`src/rtl/axi_lite_fifo_regs_if.sv`:
```
// AXI4-Lite bus bundle between the manager and the FIFO register block.
interface axi_lite_fifo_regs_if #(
  parameter int ADDR_W = 8,
  parameter int DATA_W = 8
);
  localparam int STRB_W = DATA_W / 8;

  logic [ADDR_W-1:0] awaddr;
  logic              awvalid;
  logic              awready;
  logic [DATA_W-1:0] wdata;
  logic [STRB_W-1:0] wstrb;
  logic              wvalid;
  logic              wready;
  logic [1:0]        bresp;
  logic              bvalid;
  logic              bready;
  logic [ADDR_W-1:0] araddr;
  logic              arvalid;
  logic              arready;
  logic [DATA_W-1:0] rdata;
  logic [1:0]        rresp;
  logic              rvalid;
  logic              rready;

  modport master (
    output awaddr, awvalid, wdata, wstrb, wvalid, bready, araddr, arvalid, rready,
    input  awready, wready, bresp, bvalid, arready, rdata, rresp, rvalid
  );

  modport slave (
    input  awaddr, awvalid, wdata, wstrb, wvalid, bready, araddr, arvalid, rready,
    output awready, wready, bresp, bvalid, arready, rdata, rresp, rvalid
  );
endinterface

```
`src/rtl/axi_lite_fifo_regs.sv`:
```
// AXI4-Lite register block: CTRL.flush (0x00) and synchronised FIFO empty/full STATUS (0x01).
module axi_lite_fifo_regs #(
  parameter int   ADDR_W      = 8,
  parameter int   DATA_W      = 8,
  parameter logic FLUSH_RST   = 1'b1,
  parameter int   SYNC_STAGES = 2
) (
  input  logic                    axi_clk,
  input  logic                    axi_rst,
  axi_lite_fifo_regs_if.slave     bus,
  input  logic                    fifo_empty,
  input  logic                    fifo_full,
  output logic                    flush
);
  localparam logic [1:0] RESP_OKAY   = 2'b00;
  localparam logic [1:0] RESP_SLVERR = 2'b10;

  typedef enum logic {W_IDLE, W_RESP} w_state_e;
  typedef enum logic {R_IDLE, R_RESP} r_state_e;

  w_state_e w_state_q, w_state_d;
  r_state_e r_state_q, r_state_d;
  logic              aw_held_q, aw_held_d;
  logic              w_held_q, w_held_d;
  logic [ADDR_W-1:0] awaddr_q, awaddr_d;
  logic              wbit_q, wbit_d;
  logic              wstrb0_q, wstrb0_d;
  logic [1:0]        bresp_q, bresp_d;
  logic              flush_q, flush_d;
  logic [DATA_W-1:0] rdata_q, rdata_d;
  logic [1:0]        rresp_q, rresp_d;
  logic [SYNC_STAGES-1:0] empty_sync_q, empty_sync_d;
  logic [SYNC_STAGES-1:0] full_sync_q, full_sync_d;

  logic              aw_hs, w_hs;
  logic [ADDR_W-1:0] wr_addr;
  logic              wr_bit, wr_strb0;

  assign flush      = flush_q;
  assign bus.bvalid = (w_state_q == W_RESP);
  assign bus.bresp  = bresp_q;
  assign bus.rvalid = (r_state_q == R_RESP);
  assign bus.rdata  = rdata_q;
  assign bus.rresp  = rresp_q;

  always_comb begin
    empty_sync_d = {empty_sync_q[SYNC_STAGES-2:0], fifo_empty};
    full_sync_d  = {full_sync_q[SYNC_STAGES-2:0], fifo_full};
  end

  // Write path: AW and W are captured independently; commit once both are present,
  // using the live bus values for whichever arrives on the commit edge.
  always_comb begin
    w_state_d   = w_state_q;
    aw_held_d   = aw_held_q;
    w_held_d    = w_held_q;
    awaddr_d    = awaddr_q;
    wbit_d      = wbit_q;
    wstrb0_d    = wstrb0_q;
    bresp_d     = bresp_q;
    flush_d     = flush_q;
    bus.awready = 1'b0;
    bus.wready  = 1'b0;
    aw_hs       = 1'b0;
    w_hs        = 1'b0;
    wr_addr     = aw_held_q ? awaddr_q : bus.awaddr;
    wr_bit      = w_held_q ? wbit_q : bus.wdata[0];
    wr_strb0    = w_held_q ? wstrb0_q : bus.wstrb[0];
    case (w_state_q)
      W_IDLE: begin
        bus.awready = !aw_held_q;
        bus.wready  = !w_held_q;
        aw_hs       = bus.awvalid && !aw_held_q;
        w_hs        = bus.wvalid && !w_held_q;
        if (aw_hs) begin
          aw_held_d = 1'b1;
          awaddr_d  = bus.awaddr;
        end
        if (w_hs) begin
          w_held_d = 1'b1;
          wbit_d   = bus.wdata[0];
          wstrb0_d = bus.wstrb[0];
        end
        if ((aw_held_q || aw_hs) && (w_held_q || w_hs)) begin
          w_state_d = W_RESP;
          if (wr_addr == ADDR_W'(0)) begin
            bresp_d = RESP_OKAY;
            if (wr_strb0) flush_d = wr_bit;
          end else begin
            bresp_d = RESP_SLVERR;
          end
        end
      end
      W_RESP: begin
        if (bus.bready) begin
          w_state_d = W_IDLE;
          aw_held_d = 1'b0;
          w_held_d  = 1'b0;
        end
      end
      default: w_state_d = W_IDLE;
    endcase
  end

  // Read path samples flush_q before any same-cycle write lands, so reads see the old CTRL.
  always_comb begin
    r_state_d   = r_state_q;
    rdata_d     = rdata_q;
    rresp_d     = rresp_q;
    bus.arready = 1'b0;
    case (r_state_q)
      R_IDLE: begin
        bus.arready = 1'b1;
        if (bus.arvalid) begin
          r_state_d = R_RESP;
          if (bus.araddr == ADDR_W'(0)) begin
            rdata_d = DATA_W'(flush_q);
            rresp_d = RESP_OKAY;
          end else if (bus.araddr == ADDR_W'(1)) begin
            rdata_d = DATA_W'({full_sync_q[SYNC_STAGES-1], empty_sync_q[SYNC_STAGES-1]});
            rresp_d = RESP_OKAY;
          end else begin
            rdata_d = '0;
            rresp_d = RESP_SLVERR;
          end
        end
      end
      R_RESP: if (bus.rready) r_state_d = R_IDLE;
      default: r_state_d = R_IDLE;
    endcase
  end

  always_ff @(posedge axi_clk or posedge axi_rst) begin
    if (axi_rst) begin
      w_state_q    <= W_IDLE;
      r_state_q    <= R_IDLE;
      aw_held_q    <= 1'b0;
      w_held_q     <= 1'b0;
      awaddr_q     <= '0;
      wbit_q       <= 1'b0;
      wstrb0_q     <= 1'b0;
      bresp_q      <= RESP_OKAY;
      flush_q      <= FLUSH_RST;
      rdata_q      <= '0;
      rresp_q      <= RESP_OKAY;
      empty_sync_q <= '0;
      full_sync_q  <= '0;
    end else begin
      w_state_q    <= w_state_d;
      r_state_q    <= r_state_d;
      aw_held_q    <= aw_held_d;
      w_held_q     <= w_held_d;
      awaddr_q     <= awaddr_d;
      wbit_q       <= wbit_d;
      wstrb0_q     <= wstrb0_d;
      bresp_q      <= bresp_d;
      flush_q      <= flush_d;
      rdata_q      <= rdata_d;
      rresp_q      <= rresp_d;
      empty_sync_q <= empty_sync_d;
      full_sync_q  <= full_sync_d;
    end
  end
endmodule
```
`src/flat_wrapper.sv`:
```
// flat-port wrapper written by rule: the top's interface ports become plain ports
module axi_lite_fifo_regs_flat 
#(
  parameter int   ADDR_W      = 8,
  parameter int   DATA_W      = 8,
  parameter logic FLUSH_RST   = 1'b1,
  parameter int   SYNC_STAGES = 2
)
  (axi_clk, axi_rst, fifo_empty, fifo_full, flush, bus_awaddr, bus_awvalid, bus_wdata, bus_wstrb, bus_wvalid, bus_bready, bus_araddr, bus_arvalid, bus_rready, bus_awready, bus_wready, bus_bresp, bus_bvalid, bus_arready, bus_rdata, bus_rresp, bus_rvalid);
  axi_lite_fifo_regs_if #(.ADDR_W(ADDR_W), .DATA_W(DATA_W)) bus_i ();
  input  logic axi_clk;
  input  logic axi_rst;
  input  logic fifo_empty;
  input  logic fifo_full;
  output logic flush;
  input wire logic [$bits(bus_i.awaddr)-1:0] bus_awaddr;
  input wire logic [$bits(bus_i.awvalid)-1:0] bus_awvalid;
  input wire logic [$bits(bus_i.wdata)-1:0] bus_wdata;
  input wire logic [$bits(bus_i.wstrb)-1:0] bus_wstrb;
  input wire logic [$bits(bus_i.wvalid)-1:0] bus_wvalid;
  input wire logic [$bits(bus_i.bready)-1:0] bus_bready;
  input wire logic [$bits(bus_i.araddr)-1:0] bus_araddr;
  input wire logic [$bits(bus_i.arvalid)-1:0] bus_arvalid;
  input wire logic [$bits(bus_i.rready)-1:0] bus_rready;
  output wire logic [$bits(bus_i.awready)-1:0] bus_awready;
  output wire logic [$bits(bus_i.wready)-1:0] bus_wready;
  output wire logic [$bits(bus_i.bresp)-1:0] bus_bresp;
  output wire logic [$bits(bus_i.bvalid)-1:0] bus_bvalid;
  output wire logic [$bits(bus_i.arready)-1:0] bus_arready;
  output wire logic [$bits(bus_i.rdata)-1:0] bus_rdata;
  output wire logic [$bits(bus_i.rresp)-1:0] bus_rresp;
  output wire logic [$bits(bus_i.rvalid)-1:0] bus_rvalid;
  assign bus_i.awaddr = bus_awaddr;
  assign bus_i.awvalid = bus_awvalid;
  assign bus_i.wdata = bus_wdata;
  assign bus_i.wstrb = bus_wstrb;
  assign bus_i.wvalid = bus_wvalid;
  assign bus_i.bready = bus_bready;
  assign bus_i.araddr = bus_araddr;
  assign bus_i.arvalid = bus_arvalid;
  assign bus_i.rready = bus_rready;
  assign bus_awready = bus_i.awready;
  assign bus_wready = bus_i.wready;
  assign bus_bresp = bus_i.bresp;
  assign bus_bvalid = bus_i.bvalid;
  assign bus_arready = bus_i.arready;
  assign bus_rdata = bus_i.rdata;
  assign bus_rresp = bus_i.rresp;
  assign bus_rvalid = bus_i.rvalid;
  axi_lite_fifo_regs #(.ADDR_W(ADDR_W), .DATA_W(DATA_W), .FLUSH_RST(FLUSH_RST), .SYNC_STAGES(SYNC_STAGES)) u_core (.axi_clk(axi_clk), .axi_rst(axi_rst), .bus(bus_i), .fifo_empty(fifo_empty), .fifo_full(fifo_full), .flush(flush));
endmodule
```
`config.mk`:
```
export PLATFORM = ihp-sg13g2
export DESIGN_NAME = axi_lite_fifo_regs_flat
export DESIGN_NICKNAME = d
export VERILOG_FILES = /design/src/rtl/axi_lite_fifo_regs_if.sv /design/src/rtl/axi_lite_fifo_regs.sv /design/src/flat_wrapper.sv
export SDC_FILE = /design/constraint.sdc
export NUM_CORES = 1
export LEC_CHECK = 0
export BUFFER_PORTS_ARGS = -buffer_cell sg13g2_buf_1
export CORE_MARGIN = 20
export CORE_UTILIZATION = 39
export DETAILED_ROUTE_END_ITERATION = 10
export PLACE_DENSITY_LB_ADDON = 0.12
export SLEW_MARGIN = 30
export SYNTH_ARGS = -nofsm -noshare
export SYNTH_HDL_FRONTEND = slang
export SYNTH_SLANG_ARGS = --single-unit
```
`constraint.sdc`:
```
create_clock -name axi_clk -period 1.4 [get_ports axi_clk]
set_clock_uncertainty 0.1 [all_clocks]
set_input_delay 0.21 -clock axi_clk [delete_from_list [all_inputs] [get_ports axi_clk]]
set_output_delay 0.21 -clock axi_clk [all_outputs]
set_load 0.02 [all_outputs]
```
* Yosys cells after proc, flatten, opt, wreduce, memory -nomap -nowiden
Cells that the tools add are included.
W data, S select, Z words.
** Word-level totals
- Register bits after elaboration :: 31
- Output and inout bits :: 18
- Word-level logic and storage cells :: 57
** Operators by class
- Equality and inequality tests :: 4
- Muxes and demuxes :: 22
- Bitwise logic cells :: 2
- Reductions and logical operators :: 16
** Operators by type and width (number)
- $logic_not A8 Y1 :: 2
- $mux W8 :: 2
- $mux W1 :: 12
- $reduce_and A2 Y1 :: 6
- $eq A8 B1 Y1 const B :: 1
- $mux W2 :: 4
- $pmux W1 S2 :: 4
- $ne A2 B1 Y1 const B :: 2
- $reduce_and A4 Y1 :: 1
- $logic_and A1 B1 Y1 :: 3
- $logic_not A1 Y1 :: 2
- $logic_or A1 B1 Y1 :: 2
- $ne A2 B2 Y1 const B :: 1
- $not A1 Y1 :: 2

* Longest topological paths before layout
Gate-level depths: netlist (run 1).
- Word-level depth :: 6
- Mapped depth :: 4
- Gate-level depth less buffers :: 4

* Worst setup path before layout (run 1)
Ideal clock, no wire load.
- Path type :: input port to flip-flop
- Start point :: input port bus_awaddr[0]
- End point :: register u_core.flush_q (netlist: u_core.flush)
- Library setup time :: 0.122 ns
- Arrival :: 0.811 ns
- Data required time :: 1.178 ns
- Slack :: 0.368 ns
- Stages on the path :: 4
- Path buffers :: 0
- Cells stage by stage :: nor4_1 > nand3_1 > a221oi_1 > mux2_1
** On the way
- Cells in the longest elaborated chain, start to end :: 3
** RTL lines
- from (decl) :: RTL line flat_wrapper.sv:16 : input wire logic [$bits(bus_i.awaddr)-1:0] bus_awaddr;
- $mux W8 :: RTL line axi_lite_fifo_regs.sv:66 : wr_addr = aw_held_q ? awaddr_q : bus.awaddr;
- $logic_not A8 Y1 :: RTL line axi_lite_fifo_regs.sv:86 : if (wr_addr == ADDR_W'(0)) begin
- $reduce_and A4 Y1 (no line)
- to (signal assigned) :: RTL line axi_lite_fifo_regs.sv:157 : flush_q <= flush_d;
- to (decl) :: RTL line axi_lite_fifo_regs.sv:29 : logic flush_q, flush_d;
Every way passes these cells.
A chain may end at the register's enable or synchronous reset.

* Worst setup path in the final report (run 1)
- Start point :: register u_core.awaddr_q[0]
- End point :: register u_core.flush_q (netlist: u_core.flush)
** On the way
- Cells in the longest elaborated chain, start to end :: 3
** RTL lines
- from (decl) :: RTL line axi_lite_fifo_regs.sv:25 : logic [ADDR_W-1:0] awaddr_q, awaddr_d;
- from (signal assigned) :: RTL line axi_lite_fifo_regs.sv:153 : awaddr_q <= awaddr_d;
- $mux W8 :: RTL line axi_lite_fifo_regs.sv:66
- $logic_not A8 Y1 :: RTL line axi_lite_fifo_regs.sv:86
- $reduce_and A4 Y1 (no line)
Every way passes these cells.

==> summary.txt, run 1 <==
area grow syn2layout: 19.7%
first-pass GRT wire length: 5.15 mm
hold path start: bus_rready
reg2reg end: u_core.flush
pin count of the biggest net entering global routing: 9
register area share after synthesis: 61.9%
initial antenna violation count: 0
Worst Hold Depth: 2
Max Cap Viol: 0
Vias/cell: 5.28
Final WS setup: 0.246 ns
final setup vio count: 0
Critical Path AT: 1.14 ns
layout cell share with drive strength beyond 1: 5.80%
H-tree levels: 2
Yosys reg bits: 23
most common cell in the synthesized netlist: dfrbpq_1
proportion of synthesized area in mux cells: 11.1%
slowest stage delay, CP: 0.23 ns
Overall Power: 1850 µW
n_diodes: 0
Netlist cell types: 20
CP max FO: 2
P per Cell Area: 851 nW/µm²
Static Leak: 0.143 µW
WL Metal3: 1.48 mm
drt drc: 0
std cell rows: 17
pre-CTS setup slack: 0.160 ns
Worst-path clk slew: 0.07 ns
Worst path top cell family by delay: simple AND/OR/NAND/NOR gates
max-fanout violation count: 0
hold endpoint: u_core.bus.rvalid
nets@finish: 173
synthesized cell area: 1820 µm²
Die H: 108 µm
internal reg-to-reg setup slack: 0.25 ns
via count: 728
worst r2r src: u_core.awaddr_q[0]
area leader, netlist: dfrbpq_1
top cells by area, synth: dfrbpq_1 62%, mux2_1 10%, o21ai_1 3.5%, buf_1 3.2%, nand2_1 2.8%
Setup crit end kind: register
type of the worst setup path: reg2reg
vias in the first global route: 781
synthesized area per cell: 19.8 µm²
CTS tree: built
worst-margin pin slew: 0.379 ns
period utilisation layout: 82.4%
routed wl Metal4: 28 µm
Synth Flop Type: dfrbpq_1
initial core utilization: 41.8%
Pins Over Slew Limit: 0
min cycle time layout: 1.15 ns
R2R depth: 4
Horiz. Die Dim: 108 µm
Core ar.: 4350 µm²
setup TNS: 0 ns
CTS Root Cell: buf_2
commonest cells in the netlist: 23 x dfrbpq_1, 10 x mux2_1, 8 x buf_1
Sink Count: 23
port bufs: 36
Setup crit start kind: register
Min Hold Slack: 0.0717 ns
setup bufs post-CTS: 0
DR WL/cell: 24.7 µm
initial DRC count: 27
RSZ-0062 raised after global routing: false
die area: 11,700 µm²
Max clock buf depth: 2
Hold/Removal Path Class: in2reg
I/O pin count: 52
Global Route Usage Sum: 4.10%
Max-slew headroom: 84.9%
top cell type's share of synthesized area: 61.9%
RePlAce Congestion: 0.519
Total Routed Length: 3.41 mm
Cells after Synth: 92
xor and xnor area share after synthesis: 0%
YS warnings: 1
maximum vdd drop: 10.4 mV
wl on Metal2: 1.90 mm
Buf/Inv on CP: 0
Compound-Gate Fraction of Synth Area: 6.78%
post-DP HPWL: 2.84 mm
Simple-Gate Fraction of Synth Area: 14.6%
CP max stage cell: a221oi_1
post-layout instance area: 2180 µm²
status: completed
Skew-Pair Late Insertion Delay: 0.19 ns
placed cell areas: 2100 µm²
GRT overflow: 0
final antenna-violating net count: 0
FMAX: 867 MHz
final hold violations: 0
WP data required: 1.38 ns
CTS Buf Count: 5
DR pass1 iterations: 4
worst path cell trace: nor4_2 > nand4_1 > a221oi_1 > mux2_1
top routing layer used: Metal4
tapcell count: 0
main combinational cell family by area after synthesis: simple AND/OR/NAND/NOR gates
## layout by cell type, fill, tap and decap left out, types with 2 or more instances in the layout
master | netlist | routed
buf_1 | 8 | 39
dfrbpq_1 | 23 | 23
mux2_1 | 10 | 10
inv_1 | 7 | 8
tielo | 1 | 8
o21ai_1 | 7 | 7
nand2_1 | 7 | 7
nor2_1 | 6 | 6
a21oi_1 | 5 | 5
buf_2 | 0 | 5
nor3_1 | 3 | 3
nand3_1 | 3 | 3
nor4_1 | 2 | 2
or2_1 | 2 | 2
nand2b_1 | 2 | 2
dlygate4sd3_1 | 0 | 2
## kinds of logic after synthesis
group | after synthesis
buffers and inverters | 15
other | 1
muxes | 11
and+or+nand+nor | 29
AOI/OAI and AO/OA | 13
DFF | 23
## through the flow
step | cells | utilization [%]
finish | 138 | 50.1
global route | 138 | 50.1
CTS | 138 | 50.1
detailed placement | 130 | 48.2
global placement | 130 | 48.2
floorplan | 99 | -
## layer usage
metal / vias up / GRT usage [%]
Metal2: 312 / 10.9
Metal3: 4 / 6.12
Metal4: 0 / 0
Metal5: - / 0
Metal1: 412 / -
## area by class of cell
cell class / count / area (µm²)
Clock buffer: 5 / 45.4
Clock inverter: 1 / 5.44
Fill cell: 262 / 2170
Inverter: 7 / 38.1
Multi-Input combinational cell: 53 / 590
Sequential cell: 23 / 1130
Tie cell: 8 / 58.1
Timing Repair Buffer: 41 / 316
## flip-flops by register name, summed over array words and instances (netlist names), 2 cells and up
register	cells
u_core.awaddr_q	8
u_core.full_sync_q	2
u_core.empty_sync_q	2
u_core.bus.rdata	2
## power by group
group	total (µW)	switching [µW]	internal (µW)
Clock	204	130	73.7
Combinational	375	180	195
Sequential	1270	108	1170
## repair_timing
action	CTS	global route
gates resized for setup	0	0
hold buffers	2	0
endpoints found under the hold margin	2	0
## how the worst max path moves through the flow
stage	startpoint	end	slack, ns	cells past startpoint
floorplan	bus_awaddr[0]	u_core.flush	0.37	4
global placement	bus_awaddr[0]	u_core.flush	0.19	5
detailed placement	bus_awaddr[0]	u_core.flush	0.16	5
CTS	u_core.awaddr_q[0]	u_core.flush	0.24	4
global route	u_core.awaddr_q[0]	u_core.flush	0.15	4
finish	u_core.awaddr_q[0]	u_core.flush	0.25	4
Note: power is estimated with default switching activity, not from simulation.
==> run 2, diff against run 1 <==
==> constraint.sdc (replaced) <==
create_clock -name axi_clk -period 1.2 [get_ports axi_clk]
set_clock_uncertainty 0.1 [all_clocks]
set_input_delay 0.18 -clock axi_clk [delete_from_list [all_inputs] [get_ports axi_clk]]
set_output_delay 0.18 -clock axi_clk [all_outputs]
set_load 0.02 [all_outputs]
==> run 2 against run 1 <==
Against the previous run: critical endpoint unchanged; non-clock buffer count rose by 3; critical path type unchanged; via count rose by 2.3%; largest cell class unchanged; largest power group unchanged; flip-flop and latch count did not move; utilization rose by 0.63 points.
==> summary.txt, run 2 (same netlist as run 1, synthesis figures left out) <==
DR pass1 iterations: 3
Global Route Usage Sum: 4.25%
worst-margin pin slew: 0.194 ns
Critical Path AT: 1.10 ns
Total Routed Length: 3.40 mm
CP max FO: 2
area grow syn2layout: 21.2%
WP data required: 1.19 ns
GRT overflow: 0
P per Cell Area: 989 nW/µm²
status: completed
Die H: 108 µm
Max Cap Viol: 0
H-tree levels: 2
CTS Buf Count: 5
CP max stage cell: a221oi_1
initial core utilization: 41.8%
Sink Count: 23
Max clock buf depth: 2
vias in the first global route: 834
final hold violations: 0
maximum vdd drop: 12.4 mV
slowest stage delay, CP: 0.21 ns
CTS Root Cell: buf_2
most frequent cells in the layout: 39 x buf_1, 23 x dfrbpq_1, 10 x mux2_1
final setup vio count: 0
port bufs: 36
initial antenna violation count: 0
Pins Over Slew Limit: 0
Worst-path clk slew: 0.07 ns
Max-slew headroom: 92.3%
I/O pin count: 52
Worst path top cell family by delay: simple AND/OR/NAND/NOR gates
core utilization of the finished layout: 50.7%
Most flops, register: u_core.awaddr_q
first-pass GRT wire length: 5.33 mm
final antenna-violating net count: 0
Setup crit start kind: register
Min Hold Slack: 0.0317 ns
WL Metal3: 1.48 mm
Horiz. Die Dim: 108 µm
FMAX: 895 MHz
Static Leak: 0.140 µW
max reg flops: 8
tapcell count: 0
Setup crit end kind: register
Vias/cell: 5.28
placed cell count: 133
via count: 745
drt drc: 0
post-DP HPWL: 2.85 mm
RSZ-0062 raised after global routing: false
wl on Metal2: 1.91 mm
n_diodes: 0
Hold/Removal Path Class: in2reg
std cell rows: 17
RePlAce Congestion: 0.518
filler instances: 267
period utilisation layout: 93.1%
DR WL/cell: 24.1 µm
routed wl Metal4: 10 µm
nets@finish: 176
Buf/Inv on CP: 0
Skew-Pair Late Insertion Delay: 0.19 ns
type of the worst setup path: reg2reg
max-fanout violation count: 0
initial DRC count: 35
final cell count without fillers: 141
worst path cell trace: nor4_2 > nand4_1 > a221oi_1 > mux2_1
setup TNS: 0 ns
pin count of the biggest net entering global routing: 9
CTS tree: built
Core ar.: 4350 µm²
layout cell share with drive strength beyond 1: 7.80%
min cycle time layout: 1.12 ns
most common cell after layout, fill and taps aside: buf_1
die area: 11,700 µm²
[run 2: area by class of cell]
type	count	area, µm²	area share, %
clock buffers	5	45.4	2.06
clock inverters	1	5.44	0.247
inverters	7	38.1	1.73
multi-input cells	53	590	26.7
flip-flops and latches	23	1130	51.1
tie cells	8	58.1	2.63
repair buffers	44	343	15.5
[run 2: power by group]
part / total [µW] / internal, µW / switching (µW)
Combinational: 460 / 242 / 219
Clock: 237 / 85.9 / 151
Sequential: 1480 / 1360 / 122
Total: 2180 / 1690 / 492
[run 2: stage by stage]
step | setup WS, ns | power, µW | instance area [µm²]
floorplan | 0.170 | 1810 | 1870
global placement | 0.0215 | 1950 | 2120
detailed placement | 0.00792 | 1970 | 2120
CTS | 0.0596 | 2210 | 2210
global route | 0.0176 | 2300 | 2210
finish | 0.0825 | 2180 | 2210
[run 2: routing by layer]
metal | part of all wire (%) | track usage, % | up-vias
Metal2 | 56 | 10.8 | 323
Metal5 | 0 | 0 | -
Metal3 | 44 | 6.75 | 4
Metal1 | - | - | 418
Metal4 | 0.29 | 0 | 0
[run 2: repair_timing]
item                                   in CTS  in global routing
hold buffers                                2                  0
gates resized for setup                     0                  0
endpoints found under the hold margin       2                  0
setup buffers                               0                  0
[run 2: path summary, 6_finish.rpt]
| kind | from | endpoint | slack [ns] | cells after the start |
|---|---|---|---|---|
| worst max-delay path | u_core.awaddr_q[0] | u_core.flush | 0.08 | 4 |
| worst min-delay path | bus_rready | u_core.bus.rvalid | 0.03 | 2 |
| worst max register to register | u_core.awaddr_q[0] | u_core.flush | 0.08 | 4 |
| worst min register to register | u_core.empty_sync_q[0] | u_core.empty_sync_q[1] | 0.10 | 0 |
| max in group asynchronous | axi_rst | u_core.aw_held_q | 0.62 | 3 |
| min in group asynchronous | axi_rst | u_core.bus.rvalid | 0.18 | 2 |
==> run 3, diff against run 2 <==
--- a/config.mk
+++ b/config.mk
@@ -6,6 +6,7 @@
 export NUM_CORES = 1
 export LEC_CHECK = 0
 export BUFFER_PORTS_ARGS = -buffer_cell sg13g2_buf_1
+export CAP_MARGIN = 20
 export CORE_MARGIN = 20
 export CORE_UTILIZATION = 39
 export DETAILED_ROUTE_END_ITERATION = 10
==> constraint.sdc (replaced) <==
create_clock -name axi_clk -period 1.05 [get_ports axi_clk]
set_clock_uncertainty 0.1 [all_clocks]
set_input_delay 0.1575 -clock axi_clk [delete_from_list [all_inputs] [get_ports axi_clk]]
set_output_delay 0.1575 -clock axi_clk [all_outputs]
set_load 0.02 [all_outputs]
==> run 3 against run 2 <==
Against the previous run: the flow now finishes with violations (negative setup slack); power up 19%; highest routed layer unchanged; utilization up 3.6 points; die area unchanged; setup slack worse by 0.099 ns; global-route usage up 0.24 points; register-to-register slack worse by 0.099 ns; largest cell class unchanged; flip-flop and latch count unchanged; routed wire length up 6.4%; critical path type unchanged; fmax up 4.8%.
==> summary.txt, run 3 (same netlist as run 1, synthesis figures left out) <==
FMAX: 938 MHz
maximum vdd drop: 9.88 mV
Most flops, register: u_core.awaddr_q
filler instances: 259
Hold/Removal Path Class: in2reg
Global Route Usage Sum: 4.49%
Die H: 108 µm
initial core utilization: 41.8%
tapcell count: 0
GRT overflow: 0
CTS Buf Count: 5
min cycle time layout: 1.07 ns
reg2reg end: u_core.flush
first-pass GRT wire length: 5.66 mm
Min Hold Slack: 0.0304 ns
DR pass1 iterations: 4
final hold violations: 0
final setup vio count: 2
Setup crit start kind: register
hold endpoint: u_core.bus.bvalid
initial DRC count: 30
drt drc: 0
P per Cell Area: 1100 nW/µm²
worst r2r src: u_core.awaddr_q[0]
worst-margin pin slew: 0.201 ns
Vias/cell: 4.97
core utilization of the finished layout: 54.3%
internal reg-to-reg setup slack: -0.02 ns
Worst Hold Depth: 2
n_diodes: 0
Final WS setup: -0.0163 ns
Max Cap Viol: 0
area grow syn2layout: 29.8%
pin count of the biggest net entering global routing: 9
most common cell after layout, fill and taps aside: buf_1
Skew-Pair Late Insertion Delay: 0.20 ns
initial antenna violation count: 0
RSZ-0062 raised after global routing: true
CTS Root Cell: buf_2
hold path start: bus_bready
Max-slew headroom: 92.0%
type of the worst setup path: reg2reg
I/O pin count: 52
nets@finish: 194
most frequent cells in the layout: 55 x buf_1, 20 x dfrbpq_1, 10 x mux2_1
Worst-path clk slew: 0.07 ns
Pins Over Slew Limit: 0
Sink Count: 23
layout cell share with drive strength beyond 1: 10.1%
post-DP HPWL: 2.96 mm
CTS tree: built
vias in the first global route: 865
via count: 790
WP data required: 1.04 ns
period utilisation layout: 102%
Total Routed Length: 3.61 mm
setup TNS: -0.0244 ns
R2R depth: 4
failing checks: negative setup slack
Critical Path AT: 1.06 ns
DR WL/cell: 22.7 µm
Setup crit end kind: register
H-tree levels: 2
CP max FO: 2
max reg flops: 8
Max clock buf depth: 2
port bufs: 36
die area: 11,700 µm²
status: finished with violations
max-fanout violation count: 0
Core ar.: 4350 µm²
Horiz. Die Dim: 108 µm
RePlAce Congestion: 0.518
std cell rows: 17
Static Leak: 0.132 µW
final antenna-violating net count: 0
run 3: cell types whose count changed in the layout (fill, tap and decap cells not counted):
| cell | previous run | this run |
|---|---|---|
| buf_1 | 39 | 55 |
| dfrbpq_1 | 23 | 20 |
| nand2_1 | 7 | 6 |
| dfrbpq_2 | 0 | 3 |
| buf_4 | 0 | 1 |
| dlygate4sd3_1 | 2 | 3 |
| nand2_2 | 0 | 1 |
run 3: layout make-up:
cell class / instances / area (µm²) / share of cell area, %
flip-flops and latches: 23 / 1130 / 47.9
multi-input cells: 53 / 593 / 25.1
repair buffers: 62 / 490 / 20.7
tie cells: 8 / 58.1 / 2.46
clock buffers: 5 / 45.4 / 1.92
inverters: 7 / 38.1 / 1.61
clock inverters: 1 / 5.44 / 0.230
run 3: where the power goes:
| part | switching, µW | total [µW] | internal, µW |
|---|---|---|---|
| clock network | 178 | 276 | 98.2 |
| logic | 291 | 621 | 331 |
| registers | 124 | 1690 | 1570 |
run 3: worst max-delay path by stage:
stage,cells past startpoint,to,start,slack (ns)
after floorplan,4,u_core.flush,u_core.awaddr_q[0],0.02
after global placement,5,u_core.flush,bus_awaddr[0],-0.09
after global routing,4,u_core.flush,u_core.awaddr_q[0],-0.11
after CTS,4,u_core.flush,u_core.awaddr_q[0],-0.04
final,4,u_core.flush,u_core.awaddr_q[0],-0.02
after detailed placement,5,u_core.flush,bus_awaddr[0],-0.1
run 3: stage by stage:
stage	instances	setup slack, ns	area [µm²]	power, µW
6_report	159	-0.0163	2360	2590
5_1_grt	159	-0.107	2360	2730
3_5_place_dp	145	-0.0991	2220	2310
2_1_floorplan	99	0.0197	1870	2060
4_1_cts	158	-0.0408	2340	2590
3_3_place_gp	145	-0.0874	2220	2300
run 3: repair_timing:
item,4_1_cts,5_1_grt
hold endpoints to repair,2,1
pin swaps,3,2
setup buffers,5,0
hold buffers,2,1
cloned,0,0
gates resized for setup,0,5
endpoints found under the setup margin,1,5
run 3: metal layers:
| metal | vias to the layer above | global-route usage [%] | routed length, µm |
|---|---|---|---|
| Metal1 | 449 | - | - |
| Metal2 | 339 | 12.1 | 2150 |
| Metal3 | 2 | 6.60 | 1460 |
| Metal4 | 0 | 0 | 3 |
| Metal5 | - | 0 | 0 |
run 3: critical path, stage by stage (launching register included):
cell	delay, ns
dfrbpq_1	0.20
nor4_2	0.15
nand4_1	0.14
a221oi_1	0.19
mux2_1	0.19
